<file path="config.mk">
export PLATFORM = asap7
export DESIGN_NAME = pwm_output_scheduler
export DESIGN_NICKNAME = d
export VERILOG_FILES = /design/src/rtl/pwm_output_scheduler.sv
export SDC_FILE = /design/constraint.sdc
export NUM_CORES = 1
export LEC_CHECK = 0
export BUFFER_PORTS_ARGS = -buffer_cell BUFx4_ASAP7_75t_R
export CORE_ASPECT_RATIO = 2
export CORE_MARGIN = 1
export CORE_UTILIZATION = 56
export CORNER = BC
export CTS_BUF_LIST = BUFx4_ASAP7_75t_R
export DETAILED_ROUTE_END_ITERATION = 8
export MAX_ROUTING_LAYER = M5
export PLACE_DENSITY_LB_ADDON = 0.12
export SLEW_MARGIN = 10
export SYNTH_ARGS = -nofsm -noshare
export SYNTH_HDL_FRONTEND = slang
export SYNTH_SLANG_ARGS = --single-unit
export TNS_END_PERCENT = 10
</file>
<file path="constraint.sdc">
# times in ps, capacitances in fF
create_clock -name clk -period 180 [get_ports clk]
set_input_delay 18 -clock clk [delete_from_list [all_inputs] [get_ports clk]]
set_output_delay 18 -clock clk [all_outputs]
set_load 10 [all_outputs]
</file>
<file path="src/rtl/pwm_output_scheduler.sv">
// rtl/pwm_output_scheduler.sv - switch-driven PWM source selector with period-aligned blanking
module pwm_output_scheduler #(
    parameter int DEBOUNCE_CYCLES = 1_000_000,
    parameter int BLANK_PERIODS   = 1
) (
    input  logic       clk,
    input  logic       rst_n,
    input  logic [3:0] sw,
    input  logic       period_tick,
    input  logic       linear_in,
    input  logic       sin_in,
    input  logic       r_in,
    input  logic       g_in,
    input  logic       b_in,
    input  logic       servo_in,
    output logic [2:0] rgb,
    output logic       servo_out,
    output logic [2:0] mode,
    output logic       switching
);

    localparam int CNT_W = (DEBOUNCE_CYCLES > 1) ? $clog2(DEBOUNCE_CYCLES) : 1;
    localparam logic [CNT_W-1:0] CNT_MAX = CNT_W'(DEBOUNCE_CYCLES - 1);
    localparam logic [7:0] BLANK_N = 8'(BLANK_PERIODS);

    localparam logic [2:0] MODE_OFF     = 3'd0;
    localparam logic [2:0] MODE_LINEAR  = 3'd1;
    localparam logic [2:0] MODE_SINE    = 3'd2;
    localparam logic [2:0] MODE_RAINBOW = 3'd3;
    localparam logic [2:0] MODE_SERVO   = 3'd4;

    typedef enum logic [1:0] {
        ST_RUN   = 2'd0,
        ST_PEND  = 2'd1,
        ST_BLANK = 2'd2
    } state_t;

    state_t           state;
    logic [3:0]       sw_m;
    logic [3:0]       sw_s;
    logic [2:0]       cand;
    logic [2:0]       cand_q;
    logic [2:0]       req_mode;
    logic [CNT_W-1:0] deb_cnt;
    logic [7:0]       blank_cnt;
    logic [7:0]       blank_nxt;

    assign blank_nxt = blank_cnt + 8'd1;
    assign switching = (state != ST_RUN);

    // Two-flop synchroniser for the raw asynchronous switches
    always_ff @(posedge clk or negedge rst_n) begin
        if (!rst_n) begin
            sw_m <= 4'b0000;
            sw_s <= 4'b0000;
        end else begin
            sw_m <= sw;
            sw_s <= sw_m;
        end
    end

    // Fixed-priority encode: lowest-numbered active switch wins
    always_comb begin
        cand = MODE_OFF;
        if (sw_s[0])      cand = MODE_LINEAR;
        else if (sw_s[1]) cand = MODE_SINE;
        else if (sw_s[2]) cand = MODE_RAINBOW;
        else if (sw_s[3]) cand = MODE_SERVO;
    end

    // Debounce: any change of the candidate restarts the stability count
    always_ff @(posedge clk or negedge rst_n) begin
        if (!rst_n) begin
            cand_q   <= MODE_OFF;
            deb_cnt  <= '0;
            req_mode <= MODE_OFF;
        end else begin
            cand_q <= cand;
            if (cand != cand_q) begin
                deb_cnt <= '0;
            end else if (deb_cnt != CNT_MAX) begin
                deb_cnt <= deb_cnt + 1'b1;
            end
            // Only accept a candidate that is still unchanged on the saturated cycle,
            // so a change landing on that cycle cannot slip through undebounced
            if (deb_cnt == CNT_MAX && cand == cand_q) begin
                req_mode <= cand;
            end
        end
    end

    // Mode switch FSM: changes wait for a period boundary, then blank for whole periods
    always_ff @(posedge clk or negedge rst_n) begin
        if (!rst_n) begin
            state     <= ST_RUN;
            mode      <= MODE_OFF;
            blank_cnt <= 8'd0;
        end else begin
            case (state)
                ST_RUN: begin
                    if (req_mode != mode) begin
                        state <= ST_PEND;
                    end
                end
                ST_PEND: begin
                    if (req_mode == mode) begin
                        state <= ST_RUN;
                    end else if (period_tick) begin
                        if (BLANK_N == 8'd0) begin
                            mode  <= req_mode;
                            state <= ST_RUN;
                        end else begin
                            blank_cnt <= 8'd0;
                            state     <= ST_BLANK;
                        end
                    end
                end
                ST_BLANK: begin
                    // Blanking always runs to completion; exit takes whatever is requested now
                    if (period_tick) begin
                        blank_cnt <= blank_nxt;
                        if (blank_nxt == BLANK_N) begin
                            mode  <= req_mode;
                            state <= ST_RUN;
                        end
                    end
                end
                default: begin
                    state <= ST_RUN;
                end
            endcase
        end
    end

    // Registered pin mux; servo pin is driven only while servo mode is live
    always_ff @(posedge clk or negedge rst_n) begin
        if (!rst_n) begin
            rgb       <= 3'b000;
            servo_out <= 1'b0;
        end else begin
            rgb       <= 3'b000;
            servo_out <= 1'b0;
            if (state != ST_BLANK) begin
                case (mode)
                    MODE_LINEAR:  rgb <= {2'b00, linear_in};
                    MODE_SINE:    rgb <= {sin_in, 2'b00};
                    MODE_RAINBOW: rgb <= {b_in, g_in, r_in};
                    MODE_SERVO:   servo_out <= servo_in;
                    default:      rgb <= 3'b000;
                endcase
            end
        end
    end

endmodule
</file>
==> key figures, run 1 <==
Placement
  – DP Worst Slack: -16.8 ps
  – IO buf count: 20
  – Dpl cell area: 48.1 sq um
  – Hpwl dp: 520 um
  – GP Congestion: 0.559
  – Placed cell count: 438

Floorplan
  – Die X-Extent: 7.84 um
  – # IOs: 21
  – Num rows: 42
  – Initial core utilization: 58.3%
  – Die height: 13.7 um
  – Core box area: about 66 sq um
  – Die ar.: 107 sq um

Power
  – Net switching power: 0.443 mW
  – Sequential share of power: approximately a third
  – P_int: 0.648 mW
  – Clock power share: a little under a fifth
  – Lkg Pwr: 25.9 nW
  – Worst IR Drop VDD: 17900 uV
  – Power share of the combinational group: 46.6%
  – Total power: 1.09 mW
  – Switching part of the total: 40.6%
  – Pwr dens: 21800 mW/mm^2

Timing
  – Peak Freq: 4.90 GHz
  – RSZ-0062 raised after global routing: true
  – Max_slew headroom: 70.6%
  – Fin crit share: 113%
  – Worst setup margin: -24.0 ps
  – Hold Fails Final Rpt: 7
  – Worst-Margin Slew: 94.1 ps
  – Final Setup Violations: 25
  – Clock Skews: 2.51 ps
  – Tmin final: 204 ps
  – Setup TNS: -322 ps
  – Fin Hold WS: -1.25 ps
  – Slew Limit Fails: 0

Route
  – Detailed Route WL: around 680 um
  – Post-route ant nets: 0
  – Detailed-route via count: between 2000 and 3000
  – Number of remaining DRC errors: 0
  – Vias per cell: between 5 and 6
  – DRT iter0 DRCs: 48
  – Initial DRT Pass Iterations: 4
  – Avg WL per Cell: 1.47 um

Outcome
  – Status: complete, but fails checks
  – Failing checks: hold timing, setup timing

Clocking
  – Clk Latency, worst-skew pair: between 40 and 50 ps
  – TritonCTS Sinks: 51
  – Num CTS Buffers: 5
  – Reg clk slew, reported paths: 19 ps
  – CTS max path bufs: 2
  – TritonCTS clock tree: built
  – Clock root cell: BUFx4
  – Htree depth: 2

Logic synthesis
  – Post-synthesis sequential area ratio: 50.6%
  – Post-synth top area share: 50.6%
  – Synthesized area per cell: 0.154 sq um
  – Synth area leader: DFFASRHQNx1
  – Largest cells by area after synthesis: DFFASRHQNx1, NAND2x1, AND3x1
  – Post-synthesis register bit count: 51
  – Distinct cells, synth: 36
  – Syn. warnings: 1
  – Cells after synthesis: 248
  – Mapped Area: 38.2 sq um

Global route
  – First-pass GRT wire length: 1130 um
  – Vias in the first global route: 2697
  – Total congestion overflow: 0
  – Largest net degree at the start of global routing: 52
  – GRT Util Overall: 11.0%

Finish
  – Post-layout util: between 70% and 80%
  – Final instance area: approximately 50 sq um
  – Share of layout cells above drive strength 1: 36.4%
  – Layout Cells excl Fill: 463
  – Final #Nets: just under 400
  – Fill cells: about 340
  – P&R area growth vs syn: 31.2%
  – Antenna fix cells: 0

Setup path
  – Flop2flop setup slack: -24 ps
  – Crit Path Category: reg -> reg
  – Reg2Reg Depth: 5
  – Worst r2r src: deb_cnt[1]
  – Worst EP required: 211 ps
  – Crit path DAT: 235 ps
  – Crit Path Max Fanout: 6
  – R2r endpoint: deb_cnt[19]
  – CP Launch Type: register
  – CP endpoint kind: register

Run
  – Max-cap violation count: 0

Worst hold path
  – HP Class: in -> async
sequential cells by signal (all words and copies together) (netlist names):
signal     count
sw_s           4
blank_cnt      8
req_mode       3
cand_q         3
servo_out      1
state          2
sw_m           4
mode           3
deb_cnt       20
rgb            3
how the worst max path moves through the flow:
stage	slack (ps)	cells after the start	end	startpoint
floorplan	-21	5	deb_cnt[19]	deb_cnt[4]
global placement	-15	5	deb_cnt[14]	deb_cnt[4]
detailed placement	-17	5	deb_cnt[14]	deb_cnt[4]
CTS	-20	5	deb_cnt[14]	deb_cnt[4]
global route	-24	5	deb_cnt[19]	deb_cnt[1]
finish	-24	5	deb_cnt[19]	deb_cnt[1]
Yosys cell counts:
cell and count:
DFFASRHQNx1 51, INVx1 38, NAND2x1 21, AND3x1 19, AO21x1 18, OR3x1 9
AND2x2 8, OA21x2 8, OR2x2 8, OR4x1 6, AND4x1 5, AO31x2 5
OA31x2 5, OR5x1 5, XOR2x2 5, AND5x1 4, NOR2x1 4, OA211x2 4
BUFx2 3, AO32x1 2, BUFx3 2, NAND3x1 2, OAI21x1 2, OR4x2 2
AND2x4 1, AND3x2 1, AO211x2 1, AOI211x1 1, AOI21x1 1, AOI22x1 1
BUFx6f 1, NOR3x1 1, OR3x2 1, OR3x4 1, OR5x2 1, TIEHIx1 1
cell type report:
type	count	area, sq um	share of cell area (%)
flip-flops and latches	51	19.3	38.6
multi-input cells	152	16.6	33.2
repair buffers	79	7.10	14.2
well taps	84	2.45	4.89
tie cells	51	2.23	4.45
inverters	38	1.66	3.32
clock buffers	5	0.510	1.02
clock inverters	3	0.175	0.349
worst max-delay path, cell delays in order (launching register included):
cell and delay, ps:
DFFASRHQNx1 47, OR5x2 49, OR3x2 30, OR3x1 24, XOR2x2 25, AND2x2 14
cell usage in the layout, fill, tap and decap left out, types with 3 or more instances in the layout:
cell / synthesis / final
NOR2x1: 4 / 4
OA31x2: 5 / 5
BUFx4: 0 / 25
BUFx2: 3 / 15
DFFASRHQNx1: 51 / 51
NAND2x1: 21 / 21
OA21x2: 8 / 8
OR2x2: 8 / 8
AND5x1: 4 / 4
OR4x1: 6 / 6
AO31x2: 5 / 5
XOR2x2: 5 / 5
OA211x2: 4 / 4
INVx2: 0 / 3
AND4x1: 5 / 5
BUFx3: 2 / 42
AND2x2: 8 / 8
AO21x1: 18 / 18
TIEHIx1: 1 / 51
OR3x1: 9 / 9
INVx1: 38 / 38
AND3x1: 19 / 19
OR5x1: 5 / 5
power by group through the flow:
stage	Combinational [mW]	Clock (mW)	Sequential [mW]
after floorplan	0.338	0	0.404
after global placement	0.495	0	0.388
after detailed placement	0.498	0	0.388
after CTS	0.508	0.207	0.379
after global routing	0.526	0.218	0.381
final	0.509	0.203	0.379
metal layers:
layer  routed length [um]  GRT usage, %
M2                    193          12.7
M6                      0             -
M7                      0             -
M3                    432          22.3
M5                     23          3.15
M4                     31          1.87
what timing repair did:
item                                    CTS  global route
hold buffers                             15             0
pin swaps                                16             7
endpoints found under the setup margin   26            27
hold endpoints to repair                 57             0
cloned                                    0             0
gates resized for setup                   0             1
setup buffers                             0             2
logic make-up after synthesis:
family | after synthesis | synth area share, %
simple gates | 99 | 25.0
buf+inv | 44 | 5.77
other cells | 1 | 0.115
compound gates | 48 | 16.4
flops | 51 | 50.6
xor+xnor | 5 | 2.10
Note: power is estimated with default switching activity, not from simulation.
==> run 2: changes to the inputs <==
PLACE_DENSITY = 0.8   (was unset)
PLACE_DENSITY_LB_ADDON = unset   (was 0.12)
==> key figures, run 2 (synthesis gave the netlist of run 1 again) <==
Worst hold path
  – HP Class: in -> reg

Route
  – Vias per cell: 5.80
  – Initial DRT Pass Iterations: 2
  – Number of remaining DRC errors: 0
  – Avg WL per Cell: around 1.5 um
  – DR WL M4: between 30 and 40 um
  – Detailed Route WL: between 600 and 700 um
  – Post-route ant nets: 0
  – Detailed-route via count: 2697
  – DRT iter0 DRCs: 33
  – M3 Routed Length: 438 um
  – DRT M2 WL: 192 um

Finish
  – Final instance area: 50.2 sq um
  – P&R area growth vs syn: 31.6%
  – Area occupied by registers: 19.3 sq um
  – Max reg flops: 20
  – Most frequent cells in the layout: DFFASRHQNx1, TIEHIx1, BUFx3
  – Final #Nets: 393
  – Largest regs: deb_cnt: 20 flops, blank_cnt: 8 flops
  – Layout Cells excl Fill: 465
  – Fill cells: 324
  – Largest Register: deb_cnt
  – Share of layout cells above drive strength 1: 36.7%
  – Antenna fix cells: 0
  – Area occupied by multi-input gates: 16.6 sq um

Clocking
  – Clock root cell: BUFx4
  – CTS max path bufs: 2
  – Reg clk slew, reported paths: 21 ps
  – Clk Latency, worst-skew pair: 44 ps
  – TritonCTS Sinks: 51
  – Htree depth: 2
  – Post-CTS sizing: 0
  – TritonCTS clock tree: built
  – Num CTS Buffers: 5

Outcome
  – Status: complete, but fails checks
  – Failing checks: setup timing

Power
  – Lkg Pwr: 25.9 nW
  – P_int: 0.650 mW
  – Worst IR Drop VDD: between 20000 and 25000 uV
  – Clock power share: 19.1%
  – Switching part of the total: 40.8%
  – Total power: 1.10 mW
  – Sequential share of power: 34.4%
  – Net switching power: about 0.45 mW
  – Pwr dens: 21800 mW/mm^2
  – Power share of the combinational group: 46.5%

Floorplan
  – Die X-Extent: 7.84 um
  – Die ar.: 107 sq um
  – Die height: 13.7 um
  – Initial core utilization: 58.3%
  – Core box area: 65.5 sq um
  – # IOs: 21
  – Num rows: 42

Timing
  – Fin crit share: 113%
  – Final Setup Violations: 23
  – Hold Fails Final Rpt: 0
  – Worst setup margin: -22.6 ps
  – Peak Freq: 4.94 GHz
  – Worst-Margin Slew: 112 ps
  – Slew Limit Fails: 0
  – Setup TNS: -226 ps
  – RSZ-0062 raised after global routing: true
  – Tmin final: roughly 200 ps
  – Clock Skews: 3.81 ps
  – Max_slew headroom: approximately two thirds

Placement
  – IO buf count: 20
  – GP Congestion: between 0.5 and 0.6
  – Hpwl dp: 536 um
  – Dpl cell area: 48.2 sq um
  – Placed cell count: around 440
  – DP Worst Slack: -19.0 ps

Setup path
  – CP bufs+invs: 0
  – CP Launch Type: register
  – Crit path max-delay family: simple AND/OR/NAND/NOR gates
  – Worst EP required: 211 ps
  – Crit Path Max Fanout: 6
  – Cells along the critical path: OR5x2 > OR3x2 > OR3x1 > XOR2x2 > AND2x2
  – Crit path DAT: approximately 230 ps
  – Crit Path Category: reg -> reg
  – Crit-path max cell delay: approximately 48 ps
  – Slowest library cell on the worst path: OR5x2
  – CP endpoint kind: register

Global route
  – GRT Util Overall: 11.0%
  – Largest net degree at the start of global routing: 52
  – First-pass GRT wire length: 1130 um
  – Total congestion overflow: 0
  – Vias in the first global route: 2672

Run
  – Max-cap violation count: 0
## run 2: power by group through the flow
stage / Clock [mW] / Combinational (mW) / Sequential, mW
floorplan: 0 / 0.338 / 0.404
global placement: 0 / 0.496 / 0.387
detailed placement: 0 / 0.502 / 0.387
CTS: 0.213 / 0.511 / 0.378
global route: 0.224 / 0.529 / 0.380
finish: 0.210 / 0.510 / 0.377
## run 2: through the flow
step	utilization, %	hold WS [ps]
final	76.7	1.53
after global routing	76.7	1.40
after CTS	76.4	0.0352
after detailed placement	73.5	24.3
after global placement	73.5	24.3
after floorplan	-	1.10
## run 2: worst reg2reg max path, stage delays in order (launching register included)
cell and delay [ps]:
DFFASRHQNx1 45, OR5x2 48, OR3x2 34, OR3x1 26, XOR2x2 25, AND2x2 14
## run 2: path summary, 6_finish.rpt
kind | startpoint | to | slack (ps) | cells past startpoint
worst min register to register | sw_m[2] | sw_s[2] | 31 | 1
max in group asynchronous | rst_n | rgb[0] | 129 | 4
worst max-delay path | deb_cnt[1] | deb_cnt[19] | -23 | 5
worst max register to register | deb_cnt[1] | deb_cnt[19] | -23 | 5
min in group asynchronous | rst_n | deb_cnt[0] | 8 | 3
worst min-delay path | period_tick | state[0] | 2 | 3
## run 2: timing repair
item / 4_1_cts / 5_1_grt
pin swaps: 17 / 10
setup endpoints to repair: 25 / 26
endpoints found under the hold margin: 57 / 10
setup buffers: 0 / 1
hold buffers: 16 / 1
cloned: 0 / 0
## run 2: per-layer routing
layer  GRT usage (%)  part of all wire, %  vias up
M1                 -                    -     1070
M2              13.5                   28     1501
M3              21.8                   64      107
M4              1.91                  5.1       19
M5              2.84                  3.1        0
M6                 -                    0        0
M7                 -                    0        -
## run 2: layout make-up
type                       instances  share of cell area, %
clock buffer                       5                   1.02
clock inverter                     3                  0.406
multi-input combinational        152                   33.0
sequential                        51                   38.5
inverter                          38                   3.31
timing repair buffer              81                   14.4
tap                               84                   4.88
tie                               51                   4.44
==> run 3: changes to the inputs <==
REMOVE_ABC_BUFFERS = 1   (was unset)
==> key figures, run 3 (synthesis gave the netlist of run 1 again) <==
Global route
  – Vias in the first global route: 2730
  – First-pass GRT wire length: 1150 um
  – Largest net degree at the start of global routing: 49
  – Total congestion overflow: 0
  – GRT Util Overall: 11.2%

Route
  – Post-route ant nets: 0
  – Vias per cell: 5.88
  – DRT iter0 DRCs: 32
  – Detailed-route via count: 2748
  – Initial DRT Pass Iterations: 2
  – Number of remaining DRC errors: 0
  – Avg WL per Cell: 1.47 um
  – Detailed Route WL: between 600 and 700 um

Floorplan
  – Die ar.: around 110 sq um
  – Die X-Extent: between 7 and 8 um
  – Core box area: roughly 66 sq um
  – # IOs: 21
  – Die height: approximately 14 um
  – Initial core utilization: approximately three fifths
  – Num rows: 42

Timing
  – Tmin final: approximately 200 ps
  – Worst-Margin Slew: 133 ps
  – Max_slew headroom: approximately three fifths
  – Slew Limit Fails: 0
  – Clock Skews: approximately 3.6 ps
  – Fin crit share: 111%
  – RSZ-0062 raised after global routing: true
  – Hold Fails Final Rpt: 0
  – Final Setup Violations: 23
  – Fin Hold WS: 0.712 ps
  – Peak Freq: 5.00 GHz
  – Worst setup margin: -20.0 ps

Clocking
  – Reg clk slew, reported paths: between 20 and 25 ps
  – Htree depth: 2
  – TritonCTS clock tree: built
  – Clock root cell: BUFx4
  – CTS max path bufs: 2
  – TritonCTS Sinks: slightly above 50
  – Clk Latency, worst-skew pair: 44 ps
  – Num CTS Buffers: 5

Finish
  – Largest regs: deb_cnt: 20 flops, blank_cnt: 8 flops
  – Largest Register: deb_cnt
  – P&R area growth vs syn: 32.4%
  – Final #Nets: 396
  – Max reg flops: 20
  – Antenna fix cells: 0
  – Area occupied by registers: 19.3 sq um
  – Area occupied by multi-input gates: 16.7 sq um
  – Share of layout cells above drive strength 1: 37.3%
  – Most frequent cells in the layout: DFFASRHQNx1, TIEHIx1, BUFx3
  – Fill cells: 333

Outcome
  – Status: complete, but fails checks
  – Failing checks: setup timing

Setup path
  – Crit path DAT: 230 ps
  – CP Launch Type: register
  – R2r endpoint: deb_cnt[18]
  – Crit Path Max Fanout: 6
  – Crit Path Category: reg -> reg
  – Worst EP required: 210 ps
  – CP endpoint kind: register
  – Worst Setup EP: deb_cnt[18]
  – Worst r2r src: deb_cnt[5]
  – Flop2flop setup slack: -20 ps
  – Crit path from: deb_cnt[5]
  – Reg2Reg Depth: 6

Power
  – Total power: 1.10 mW
  – P_int: 0.660 mW
  – Switching part of the total: 40.0%
  – Lkg Pwr: around 26 nW
  – Sequential share of power: 34.3%
  – Pwr dens: between 20000 and 25000 mW/mm^2
  – Net switching power: 0.439 mW
  – Power share of the combinational group: between 40% and 50%
  – Clock power share: 19.1%
  – Worst IR Drop VDD: 18100 uV

Worst hold path
  – HP Class: in -> async

Run
  – Max-cap violation count: 0

Placement
  – IO buf count: 20
  – Hpwl dp: 521 um
  – GP Congestion: between 0.5 and 0.6
[run 3: area by class of cell]
class                   instances  share of cell area (%)
flip-flops and latches         51                    38.3
multi-input cells             152                    33.1
repair buffers                 84                    14.7
well taps                      84                    4.85
tie cells                      51                    4.42
inverters                      38                    3.29
clock buffers                   6                    1.21
clock inverters                 1                   0.144
[run 3: per-stage QoR]
step	TNS (ps)	cells	setup WS, ps	instance area, sq um	util [%]
floorplan	-300	292	-22.8	39.8	-
global placement	-169	439	-18.3	48.1	73.4
finish	-190	467	-20.0	50.5	77.1
CTS	-176	464	-18.8	50.3	76.7
detailed placement	-204	439	-21.7	48.1	73.4
global route	-283	467	-23.5	50.5	77.1
[run 3: repair_timing]
| item | 4_1_cts | 5_1_grt |
|---|---|---|
| pin swaps | 20 | 14 |
| resized for setup | 3 | 1 |
| hold buffers | 17 | 2 |
| endpoints found under the setup margin | 24 | 26 |
| setup buffers | 1 | 1 |
| endpoints found under the hold margin | 58 | 2 |
[run 3: how the worst min path moves through the flow]
| stage | slack, ps | cells past startpoint | from | end |
|---|---|---|---|---|
| final | 0.7 | 3 | rst_n | servo_out |
| after global routing | 0.2 | 3 | g_in | rgb[1] |
| after CTS | 0.2 | 3 | sw[2] | sw_m[2] |
| after detailed placement | 24 | 1 | sw[1] | sw_m[1] |
| after global placement | 24 | 1 | sw[2] | sw_m[2] |
| after floorplan | 1 | 0 | rst_n | blank_cnt[0] |
[run 3: metal layers]
metal	up-vias	share of wire [%]	wire, um	global-route usage [%]
M1	1075	-	-	-
M2	1523	28	193	13.5
M3	129	63	430	22.2
M4	21	6.0	41	2.23
M5	0	2.8	19	2.76
M6	0	0	0	-
M7	-	0	0	-
[run 3: critical path, cell delays in order, from the launching register on]
cell	delay (ps)
DFFASRHQNx1	44
OR5x2	49
OR3x2	31
BUFx3	17
OR2x2	18
NAND2x1	8
AND3x1	18
[run 3: power by group through the flow]
stage               combinational (mW)  clock, mW  sequential, mW
global placement                 0.496          0           0.386
floorplan                        0.330          0           0.407
detailed placement               0.500          0           0.387
CTS                              0.510      0.213           0.378
finish                           0.512      0.210           0.377
global route                     0.529      0.224           0.380
